File: config.mk
export PLATFORM = ihp-sg13g2
export DESIGN_NAME = stopwatch_ctrl
export DESIGN_NICKNAME = d
export VERILOG_FILES = /design/src/rtl/stopwatch_pkg.sv /design/src/rtl/btn_debounce.sv /design/src/rtl/stopwatch_ctrl.sv
export SDC_FILE = /design/constraint.sdc
export NUM_CORES = 1
export LEC_CHECK = 0
export BUFFER_PORTS_ARGS = -buffer_cell sg13g2_buf_2
export CORE_MARGIN = 18
export CORE_UTILIZATION = 65
export CTS_BUF_LIST = sg13g2_buf_2 sg13g2_buf_4 sg13g2_buf_8
export DETAILED_ROUTE_END_ITERATION = 7
export GPL_TIMING_DRIVEN = 0
export PLACE_DENSITY = 0.87
export SLEW_MARGIN = 20
export SYNTH_ARGS = -nofsm -noshare
export SYNTH_HDL_FRONTEND = slang
export SYNTH_SLANG_ARGS = --single-unit
export TNS_END_PERCENT = 10
File: constraint.sdc
create_clock -name clk -period 2.4 [get_ports clk]
set_clock_uncertainty 0.1 [all_clocks]
set_input_delay 0.24 -clock clk [delete_from_list [all_inputs] [get_ports clk]]
set_output_delay 0.24 -clock clk [all_outputs]
set_load 0.02 [all_outputs]
File: src/rtl/stopwatch_pkg.sv
// Shared types and helpers for the stopwatch controller.
// Latency: n/a (types, constants and a pure function only).
// Backpressure: n/a.
package stopwatch_pkg;

  typedef enum logic [1:0] {
    IDLE  = 2'd0,
    RUN   = 2'd1,
    PAUSE = 2'd2
  } sw_state_t;

  typedef logic [3:0] bcd_digit_t;

  localparam bcd_digit_t BCD_MAX = 4'd9;

  // Adds one to a four-digit packed BCD value. Returns {carry_out, result};
  // carry_out is set only when 9999 wraps to 0000. A digit at or above 9
  // always wraps to 0 so an out-of-range digit can never persist.
  function automatic logic [16:0] bcd4_inc(input logic [15:0] val);
    logic [15:0] res;
    logic        carry;
    bcd_digit_t  d;
    res   = val;
    carry = 1'b1;
    for (int i = 0; i < 4; i++) begin
      d = val[4*i +: 4];
      if (carry) begin
        if (d >= BCD_MAX) begin
          res[4*i +: 4] = 4'd0;
        end else begin
          res[4*i +: 4] = d + 4'd1;
          carry         = 1'b0;
        end
      end
    end
    return {carry, res};
  endfunction

endpackage

File: src/rtl/btn_debounce.sv
// Raw button -> 2-FF synchronizer -> level debouncer -> one-cycle rising-edge pulse.
// Latency: pulse is high DEB_CYCLES+2 cycles after the first edge that samples a clean input edge.
// Backpressure: none; free-running, the pulse is never held or queued.
module btn_debounce #(
  parameter int DEB_CYCLES = 80000
) (
  input  logic clk,
  input  logic rst,
  input  logic btn,
  output logic pulse
);

  localparam int CW = (DEB_CYCLES > 1) ? $clog2(DEB_CYCLES) : 1;
  localparam logic [CW-1:0] CNT_LAST = CW'(DEB_CYCLES - 1);

  logic          sync_1;
  logic          sync_2;
  logic          level;
  logic [CW-1:0] cnt;

  // Two-flop synchronizer for the asynchronous button input.
  always_ff @(posedge clk or negedge rst) begin
    if (!rst) begin
      sync_1 <= 1'b0;
      sync_2 <= 1'b0;
    end else begin
      sync_1 <= btn;
      sync_2 <= sync_1;
    end
  end

  // Accept a new level after DEB_CYCLES consecutive differing samples; pulse only on acceptance of a 1.
  always_ff @(posedge clk or negedge rst) begin
    if (!rst) begin
      level <= 1'b0;
      cnt   <= '0;
      pulse <= 1'b0;
    end else if (sync_2 == level) begin
      cnt   <= '0;
      pulse <= 1'b0;
    end else if (cnt == CNT_LAST) begin
      level <= sync_2;
      cnt   <= '0;
      pulse <= sync_2;
    end else begin
      cnt   <= cnt + CW'(1);
      pulse <= 1'b0;
    end
  end

endmodule

File: src/rtl/stopwatch_ctrl.sv
// Start/stop/clear stopwatch in tenths of seconds, presented as four packed BCD digits (SSS.T).
// Latency: button edge to running change DEB_CYCLES+3 cycles; first count TICK_DIV cycles after entering RUN.
// Backpressure: none; the display driver samples digits freely, upd marks each change.
module stopwatch_ctrl
  import stopwatch_pkg::*;
#(
  parameter int TICK_DIV   = 800000,
  parameter int DEB_CYCLES = 80000
) (
  input  logic        clk,
  input  logic        rst,
  input  logic        btn_ss,
  input  logic        btn_clr,
  output logic [15:0] digits,
  output logic        upd,
  output logic        running,
  output logic        ovf
);

  localparam int PW = (TICK_DIV > 2) ? $clog2(TICK_DIV) : 1;
  localparam logic [PW-1:0] PRESC_LAST = PW'(TICK_DIV - 1);

  sw_state_t     state;
  sw_state_t     state_nxt;
  logic          ss_p;
  logic          clr_p;
  logic          tick;
  logic [PW-1:0] presc;
  logic [PW-1:0] presc_nxt;
  logic [15:0]   digits_nxt;
  logic          ovf_nxt;
  logic [16:0]   inc;

  btn_debounce #(.DEB_CYCLES(DEB_CYCLES)) u_deb_ss (
    .clk   (clk),
    .rst   (rst),
    .btn   (btn_ss),
    .pulse (ss_p)
  );

  btn_debounce #(.DEB_CYCLES(DEB_CYCLES)) u_deb_clr (
    .clk   (clk),
    .rst   (rst),
    .btn   (btn_clr),
    .pulse (clr_p)
  );

  // FSM state register.
  always_ff @(posedge clk or negedge rst) begin
    if (!rst) begin
      state <= IDLE;
    end else begin
      state <= state_nxt;
    end
  end

  // FSM next state: clear wins over start/stop except while running, where clear is ignored.
  always_comb begin
    state_nxt = state;
    case (state)
      IDLE:    if (!clr_p && ss_p) state_nxt = RUN;
      RUN:     if (ss_p) state_nxt = PAUSE;
      PAUSE: begin
        if (clr_p)     state_nxt = IDLE;
        else if (ss_p) state_nxt = RUN;
      end
      default: state_nxt = IDLE;
    endcase
  end

  // FSM outputs.
  always_comb begin
    running = (state == RUN);
  end

  assign tick = (state == RUN) && (presc == PRESC_LAST);
  assign inc  = bcd4_inc(digits);

  // Next prescaler, count and overflow: prescaler only advances in RUN and is zero throughout IDLE.
  always_comb begin
    presc_nxt  = presc;
    digits_nxt = digits;
    ovf_nxt    = ovf;
    case (state)
      IDLE: begin
        presc_nxt = '0;
        if (clr_p) ovf_nxt = 1'b0;
      end
      RUN: begin
        presc_nxt = tick ? '0 : presc + PW'(1);
        if (tick) begin
          digits_nxt = inc[15:0];
          if (inc[16]) ovf_nxt = 1'b1;
        end
      end
      PAUSE: begin
        if (clr_p) begin
          presc_nxt  = '0;
          digits_nxt = '0;
          ovf_nxt    = 1'b0;
        end
      end
      default: ;
    endcase
  end

  // Datapath registers; upd is set for the cycle after digits takes a new value.
  always_ff @(posedge clk or negedge rst) begin
    if (!rst) begin
      presc  <= '0;
      digits <= '0;
      ovf    <= 1'b0;
      upd    <= 1'b0;
    end else begin
      presc  <= presc_nxt;
      digits <= digits_nxt;
      ovf    <= ovf_nxt;
      upd    <= (digits_nxt != digits);
    end
  end

endmodule

Yosys cells after proc, flatten, opt, wreduce, memory -nomap -nowiden

Cells that the tools add are included.

Shifts and indexed selects: 0
Div/mod/pow operators: 0
$lt $le $gt $ge: 4
Multipliers: 0
Mux-type cells: 37
Reductions and logical operators: 12
Add/sub/neg operators: 7
Bitwise gates (word level): 2
Eq/ne operators: 15

Operators with widths:

| kind                    | number |
|---|---|
| $mux W17                | 4 |
| $pmux W20 S3            | 1 |
| $mux W20                | 2 |
| $add A17 B1 Y17 const B | 2 |
| $eq A17 B17 Y1 const B  | 2 |
| $mux W16                | 2 |
| $pmux W16 S2            | 1 |
| $mux W4                 | 7 |
| $add A20 B1 Y20 const B | 1 |
| $eq A20 B20 Y1 const B  | 1 |
| $add A4 B1 Y4 const B   | 4 |
| $ge A4 B4 Y1 const B    | 4 |
| $ne A16 B16 Y1          | 1 |
| $mux W1                 | 14 |
| $ne A2 B1 Y1 const B    | 5 |
| $mux W2                 | 4 |
| $pmux W2 S3             | 1 |
| $reduce_and A2 Y1       | 3 |
| $reduce_and A4 Y1       | 1 |
| $ne A3 B1 Y1 const B    | 1 |
| $reduce_and A3 Y1       | 1 |
| $reduce_bool A3 Y1      | 1 |
| $eq A1 B1 Y1            | 2 |
| $eq A2 B1 Y1 const B    | 1 |
| other kinds (9)         | 11 |

Logic and storage cells: 92
Bits in writable memories: 0
Memories: 0
Latch bits: 0
Output and inout bits: 19
ROM bits: 0
Bits in registers: 82

Logic depth before layout (Yosys ltp)

Gate-level depths: netlist of the first run.

Word-level depth: 8
Mapped depth: 10
Mapped depth without buffers: 7

By module

Synthesis of the first run repeated with hierarchy kept, for this count alone.

Cells, all modules: 492
Area total of the unflattened synthesis: 7957.8 um^2

By module, submodules not included:

| module         | cells each | times used | area an instance (um^2) |
|---|---|---|---|
| stopwatch_ctrl | 302        | 1          | 4372.6 |
| btn_debounce   | 95         | 2          | 1792.6 |

Worst setup path after synthesis of the first run

Ideal clock, no wire load.

Path kind: register -> register
Start: register presc[0]
End: register digits[6]
Setup slack: 0.926 ns
Stages on the path, launching flop included: 10
Data arrival time: 1.254 ns
Cells stage by stage: dfrbpq_1 > buf_8 > nand3_1 > buf_4 > or4_1 > buf_4 > nor4_2 > nand3_1 > or4_1 > nand3_1

Cells in the longest elaborated chain, start to end: 4

RTL lines:

| element                 | RTL line              | text |
|---|---|---|
| start, declared         | stopwatch_ctrl.sv:28  | `logic [PW-1:0] presc;` |
| start signal, assigned  | stopwatch_ctrl.sv:115 | `presc <= presc_nxt;` |
| $eq A20 B20 Y1          | stopwatch_ctrl.sv:76  | `assign tick = (state == RUN) && (presc == PRESC_LAST);` |
| $logic_and A1 B1 Y1     | stopwatch_ctrl.sv:76  |  |
| $mux W16                | stopwatch_ctrl.sv:91  | `if (tick) begin` |
| $pmux W16 S2            | stopwatch_ctrl.sv:84  | `case (state)` |
| named net digits_nxt[6] | stopwatch_ctrl.sv:30  | `logic [15:0] digits_nxt;` |
| end signal, assigned    | stopwatch_ctrl.sv:116 | `digits <= digits_nxt;` |
| end, declared           | stopwatch_ctrl.sv:14  | `output logic [15:0] digits,` |

The timed path passes the listed nets, and every way through them passes these cells.
A chain may end at the register's enable or synchronous reset.

Worst setup path in the final report of the first run

Start: register state[0]
End: output running

Cells in the longest elaborated chain, start to end: 1

RTL lines:

| element                | RTL line             | text |
|---|---|---|
| start, declared        | stopwatch_ctrl.sv:23 | `sw_state_t state;` |
| start signal, assigned | stopwatch_ctrl.sv:53 | `state <= state_nxt;` |
| $eq A2 B1 Y1           | stopwatch_ctrl.sv:73 | `running = (state == RUN);` |
| end, declared          | stopwatch_ctrl.sv:16 | `output logic running,` |

Every way passes these cells.

==> results by group, run 1 <==
Status
  – Status: finished, violations left
  – Failing checks: max-fanout violations

Yosys
  – Number of library cell types mapped by synthesis: 31
  – Synth Area per Inst: 16.1 µm²
  – Synth cell count leaders: 82 x dfrbpq_1, 58 x nor2_1, 46 x o21ai_1
  – Warnings from Yosys: 1
  – Sequential share of the synthesized area: 0.513
  – Most frequent cell after synthesis: dfrbpq_1
  – Largest cells by area after synthesis: dfrbpq_1 51%, nor2_1 5.4%, o21ai_1 5.3%
  – #FFs+latches synth: 82
  – Cell taking the most area after synthesis: dfrbpq_1
  – Synth top area share: 0.513
  – Main synth FF type: dfrbpq_1
  – Syn Inst Count: 485
  – Syn Nets: 489
  – Mapped cell area: 7820 µm²

Pwr
  – P_leak: 0.225 µW
  – Maximum vdd drop: 3.35 mV
  – Power Dens Cells: 321 nW/µm²

Clock tree
  – Clock sinks: 82
  – Root buffer cell: buf_4
  – Worst-Skew Late Latency: 0.34 ns
  – H-tree depth: 4
  – CTS clk-pin slew, worst paths: 0.03 ns
  – # Post-CTS Setup Buffers: 0
  – Post-cts gate resize count: 0
  – CTS tree: done
  – Hold buffers post-CTS: 2
  – Clk buf depth: 2
  – Total CTS buffers: 17

Routing
  – Routed Metal2 length: 7380 µm
  – Drc violations: 0
  – DR pass1 iterations: 4
  – WL final: 13400 µm
  – Vias: 3707
  – DRT antenna net count: 0
  – Initial drt markers: 269
  – Routed wl Metal4: 998 µm
  – Vias per cell: 6.56
  – Routed len/inst: 23.8 µm
  – Routed Metal3 length: 5030 µm

Job
  – Maximum Capacitance Violations: 0

Worst hold path
  – Hold Crit Class: register to register
  – Cells on Worst Hold Path: 0

Timing
  – Fmax: 0.543 GHz
  – Final Setup Violations: 0
  – Worst-margin pin slew: 0.339 ns
  – Setup TNS: 0 ns
  – Minimum clock period: 1.84 ns
  – RSZ-0062 raised after global routing: no
  – Final Max Slew Viols: 0
  – Final-report hold violation count: 0
  – Max-fanout violation count: 1
  – Period utilization: 0.768
  – Max-slew headroom: 0.865

Worst setup path
  – CP Class: register to output port
  – Nature of the critical path startpoint: register
  – Worst Path Arrival: 1.50 ns
  – R2R depth: 9
  – Crit path capture type: output port
  – CP max FO: 8
  – CP Data Required Time: 2.06 ns

Global route
  – GRT Total Usage: 0.0908
  – Number of global-route vias before repair: 3531
  – GR Overflow Total: 0
  – Initial antenna violation count: 0
  – Global-route wire length before repair: 22200 µm
  – Largest net degree at the start of global routing: 17

Die
  – Die height: 146 µm
  – Die Area: 21200 µm²
  – Cell Rows: 28
  – Initial core utilization: 0.675
  – Core Area: 11600 µm²
  – IO Pins: 23
  – Die W: 146 µm
  – Number of tapcells: 0

Place
  – I/O Buffers: 22
  – RePlAce Congestion: 0.467
  – Area after DPL: 8200 µm²
  – Detailed placement HPWL: 9850 µm

Layout
  – Fin area: 8710 µm²
  – Filler Cell Count: 519
  – Net count, final: 557
  – Area growth from synthesis to layout: 11.3%
  – Diode count: 0
  – Seq. cell area: 4020 µm²
  – Multi-input gate area: 3350 µm²
  – Share of cells above drive strength 1: 0.0991
## path summary, 6_finish.rpt
check	startpoint	to	slack [ns]
worst max-delay path	state[0]$_DFFE_PN0P_	running	0.56
worst min-delay path	u_deb_clr.sync_1$_DFF_PN0_	u_deb_clr.sync_2$_DFF_PN0_	0.1
worst max register to register	digits[1]$_DFF_PN0_	upd$_DFF_PN0_	0.72
worst min register to register	u_deb_clr.sync_1$_DFF_PN0_	u_deb_clr.sync_2$_DFF_PN0_	0.1
max in group asynchronous	rst	ovf$_DFFE_PN0P_	1.46
min in group asynchronous	rst	presc[7]$_DFFE_PN0P_	0.32
## layout by cell type, fill, tap and decap left out, types with 4 or more instances in the layout
cell	n
xnor2_1	12
inv_1	38
nand4_1	21
nand2b_1	11
xor2_1	23
nor4_1	6
buf_2	26
a21oi_1	21
nand2_1	40
nor4_2	4
nand3_1	38
a21o_1	7
a22oi_1	6
buf_8	18
buf_4	6
or4_1	5
and2_1	6
buf_1	49
o21ai_1	46
dfrbpq_1	82
nor3_1	24
nor2_1	58
## flip-flops by register name (all words and copies together), names as in the netlist
register / count
digits: 16
ovf: 1
presc: 20
state: 2
u_deb_clr.cnt: 17
u_deb_clr.level: 1
u_deb_clr.pulse: 1
u_deb_clr.sync_1: 1
u_deb_clr.sync_2: 1
u_deb_ss.cnt: 17
u_deb_ss.level: 1
u_deb_ss.pulse: 1
u_deb_ss.sync_1: 1
u_deb_ss.sync_2: 1
upd: 1
## logic make-up (layout without fill, tap and decap cells)
| kind of cell | after synthesis | in the layout | synth area share |
|---|---|---|---|
| compound gates | 81 | 81 | 0.0992 |
| xor+xnor | 35 | 35 | 0.0649 |
| buf+inv | 59 | 139 | 0.0589 |
| flops | 82 | 82 | 0.513 |
| simple gates | 228 | 228 | 0.263 |
## report_power, final
part,internal (µW),switching [µW],total (µW)
combinational,13.0,29.1,42.2
clock,520,369,890
sequential,1860,6.50,1860
## per-stage QoR
stage	utilization	hold slack (ns)	total power, µW	std cells	setup WS, ns
after CTS	0.752	0.0964	2810	565	0.521
after detailed placement	0.708	0.0868	1920	532	0.766
after global placement	0.693	0.0843	1910	507	0.832
after global routing	0.752	0.103	2870	565	0.362
final	0.752	0.0953	2790	565	0.557
after floorplan	-	0.0836	1890	485	0.926
## layer usage
metal | vias up | track usage | share of wire
Metal5 | - | 0 | 0.0029
Metal4 | 3 | 0.00261 | 0.074
Metal3 | 170 | 0.120 | 0.37
Metal2 | 1648 | 0.259 | 0.55
Metal1 | 1886 | - | -
## cell type report
cell class / count / area share
multi-input combinational: 344 / 0.384
buffer: 35 / 0.0379
timing repair buffer: 49 / 0.0475
sequential: 82 / 0.461
inverter: 24 / 0.0150
clock inverter: 14 / 0.00875
clock buffer: 17 / 0.0450
## worst max-delay path, stage by stage, from the launching register on
cell	delay [ns]
dfrbpq_1	0.18
buf_4	0.11
nand2b_1	0.07
buf_4	0.09
inv_1	0.04
buf_1	0.16
buf_1	0.15
buf_1	0.21
buf_2	0.16
(Power assumes the default switching activity.)
==> run 2, diff against run 1 <==
--- a/config.mk
+++ b/config.mk
@@ -7,11 +7,11 @@
 export LEC_CHECK = 0
 export BUFFER_PORTS_ARGS = -buffer_cell sg13g2_buf_2
 export CORE_MARGIN = 18
-export CORE_UTILIZATION = 65
+export CORE_UTILIZATION = 62
 export CTS_BUF_LIST = sg13g2_buf_2 sg13g2_buf_4 sg13g2_buf_8
 export DETAILED_ROUTE_END_ITERATION = 7
 export GPL_TIMING_DRIVEN = 0
-export PLACE_DENSITY = 0.87
+export PLACE_DENSITY = 0.84
 export SLEW_MARGIN = 20
 export SYNTH_ARGS = -nofsm -noshare
 export SYNTH_HDL_FRONTEND = slang
==> constraint.sdc (replaced) <==
create_clock -name clk -period 1.76 [get_ports clk]
set_clock_uncertainty 0.1 [all_clocks]
set_input_delay 0.176 -clock clk [delete_from_list [all_inputs] [get_ports clk]]
set_output_delay 0.176 -clock clk [all_outputs]
set_load 0.02 [all_outputs]
==> results by group, run 2 (synthesis results as in run 1) <==
Clock tree
  – Clk buf depth: 2 (unchanged)
  – Worst-Skew Late Latency: 0.34 ns (about the same)
  – H-tree depth: 4 (unchanged)
  – CTS tree: done
  – CTS clk-pin slew, worst paths: 0.04 ns (about the same)
  – Total CTS buffers: 17 (unchanged)
  – Clock sinks: 82 (unchanged)
  – Root buffer cell: buf_4

Routing
  – DR pass1 iterations: 5 (+1)
  – Routed Metal3 length: 5310 µm (+5.7%)
  – Vias per cell: 6.61 (+0.78%)
  – DR top layer: Metal5
  – DRT antenna net count: 0 (unchanged)
  – Drc violations: 0 (unchanged)
  – Initial drt markers: 294 (+9.3%)
  – WL final: 13200 µm (-2.2%)
  – Routed Metal2 length: 7040 µm (-4.6%)
  – Vias: 3736 (+0.78%)
  – Routed wl Metal4: 764 µm (-23%)
  – Routed len/inst: 23.3 µm (-2.2%)

Global route
  – Largest net degree at the start of global routing: 17 (unchanged)
  – Global-route wire length before repair: 21900 µm (-1.0%)
  – GR Overflow Total: 0 (unchanged)
  – Initial antenna violation count: 0 (unchanged)
  – Number of global-route vias before repair: 3654 (+3.5%)
  – GRT Total Usage: 0.0864 (-0.00437)

Timing
  – Period utilization: 0.952
  – RSZ-0062 raised after global routing: yes
  – WHS: 0.0938 ns (-0.00148 ns)
  – Final-report hold violation count: 0 (unchanged)
  – Max-fanout violation count: 1 (unchanged)
  – Final Setup Violations: 0 (unchanged)
  – Max-slew headroom: 0.863 (-0.00191)
  – Worst-margin pin slew: 0.344 ns (+0.00479 ns)
  – Final Max Slew Viols: 0 (unchanged)
  – Fmax: 0.597 GHz
  – Minimum clock period: 1.68 ns
  – Setup TNS: 0 ns (unchanged)

Layout
  – Biggest regs: presc (20), u_deb_clr.cnt (17), u_deb_ss.cnt (17)
  – Net count, final: 557 (unchanged)
  – Final core occ: 0.712 (-0.0397)
  – Commonest non-fill, non-tap cells in the layout: 82 x dfrbpq_1, 58 x nor2_1, 47 x buf_1
  – Area growth from synthesis to layout: 11.5%
  – Diode count: 0 (unchanged)
  – Share of cells above drive strength 1: 0.106 (+0.00708)
  – Fin area: 8730 µm² (+0.25%)
  – Largest Register: presc
  – Max reg flops: 20 (unchanged)
  – Most common cell after layout, fill and taps aside: dfrbpq_1

Job
  – Maximum Capacitance Violations: 0 (unchanged)

Place
  – RePlAce Congestion: 0.456 (-2.2%)
  – Detailed placement HPWL: 9540 µm (-3.1%)
  – Area after DPL: 8200 µm² (unchanged)
  – I/O Buffers: 22 (unchanged)

Worst setup path
  – Worst Path Arrival: 1.79 ns (+0.29 ns)
  – CP Data Required Time: 1.88 ns (-0.18 ns)
  – Crit path capture type: register
  – CP max FO: 7 (-1)
  – CP Class: register to register
  – Nature of the critical path startpoint: register

Status
  – Failing checks: max-fanout violations
  – Status: finished, violations left

Die
  – Cell Rows: 29 (+3.6%)
  – Number of tapcells: 0 (unchanged)
  – IO Pins: 23 (unchanged)
  – Die height: 148 µm (+1.8%)
  – Core Area: 12300 µm² (+5.8%)
  – Die Area: 22000 µm² (+3.6%)
  – Die W: 148 µm (+1.8%)
  – Initial core utilization: 0.638 (-0.0373)

Worst hold path
  – Hold Crit Class: register to register

Pwr
  – Maximum vdd drop: 5.14 mV (+53%)
  – P_leak: 0.269 µW (+19%)
  – Power Dens Cells: 437 nW/µm² (+36%)
[run 2: cell count changes in the layout (fill, tap and decap cells not counted)]
cell,delta
nor3_2,+1
buf_2,+2
nor4_2,+1
nor4_1,-1
buf_1,-2
nor3_1,-1
[run 2: worst paths after layout]
kind,start,end,slack [ns],cells after the start
worst max-delay path,presc[11]$_DFFE_PN0P_,upd$_DFF_PN0_,0.08,8
max in group asynchronous,rst,digits[14]$_DFF_PN0_,0.90,4
worst min register to register,u_deb_ss.sync_1$_DFF_PN0_,u_deb_ss.sync_2$_DFF_PN0_,0.09,0
worst min-delay path,u_deb_ss.sync_1$_DFF_PN0_,u_deb_ss.sync_2$_DFF_PN0_,0.09,0
min in group asynchronous,rst,u_deb_ss.pulse$_DFF_PN0_,0.21,3
worst max register to register,presc[11]$_DFFE_PN0P_,upd$_DFF_PN0_,0.08,8
[run 2: power by group]
group          switching [µW]  total (µW)  internal [µW]
Sequential               8.66        2540           2530
Clock                     507        1220            710
Combinational            39.3        57.1           17.7
Total                     555        3810           3260
[run 2: stage by stage]
step	total power, µW	setup slack (ns)	instances
detailed placement	2620	0.140	532
CTS	3840	0.0416	565
global placement	2610	0.184	507
finish	3810	0.0846	565
floorplan	2580	0.286	485
global route	3920	-0.0239	565
[run 2: metal layers]
metal,global-route usage,vias to the layer above
Metal3,0.123,148
Metal2,0.235,1694
Metal4,0.00148,8
Metal1,-,1886
Metal5,0,-
[run 2: worst max-delay path, cell delays in order (launching register included)]
cell      delay [ns]
dfrbpq_1        0.17
buf_2           0.11
nor4_2          0.23
and4_1          0.21
nand4_1         0.28
and2_1          0.16
buf_2           0.10
or3_1           0.15
nand4_1         0.05
[run 2: what timing repair did]
action	4_1_cts	5_1_grt
hold buffers	2	0
endpoints found under the hold margin	2	0
gates resized for setup	1	3
setup endpoints to repair	1	6
cloned	0	0
pin swaps	0	1
setup buffers	0	0
[run 2: area by class of cell]
class                           count  area [µm²]
Buffer                             35         330
Clock buffer                       17         392
Clock inverter                     14        76.2
Fill cell                         557        3530
Inverter                           24         131
Multi-Input combinational cell    344        3360
Sequential cell                    82        4020
Timing Repair Buffer               49         417
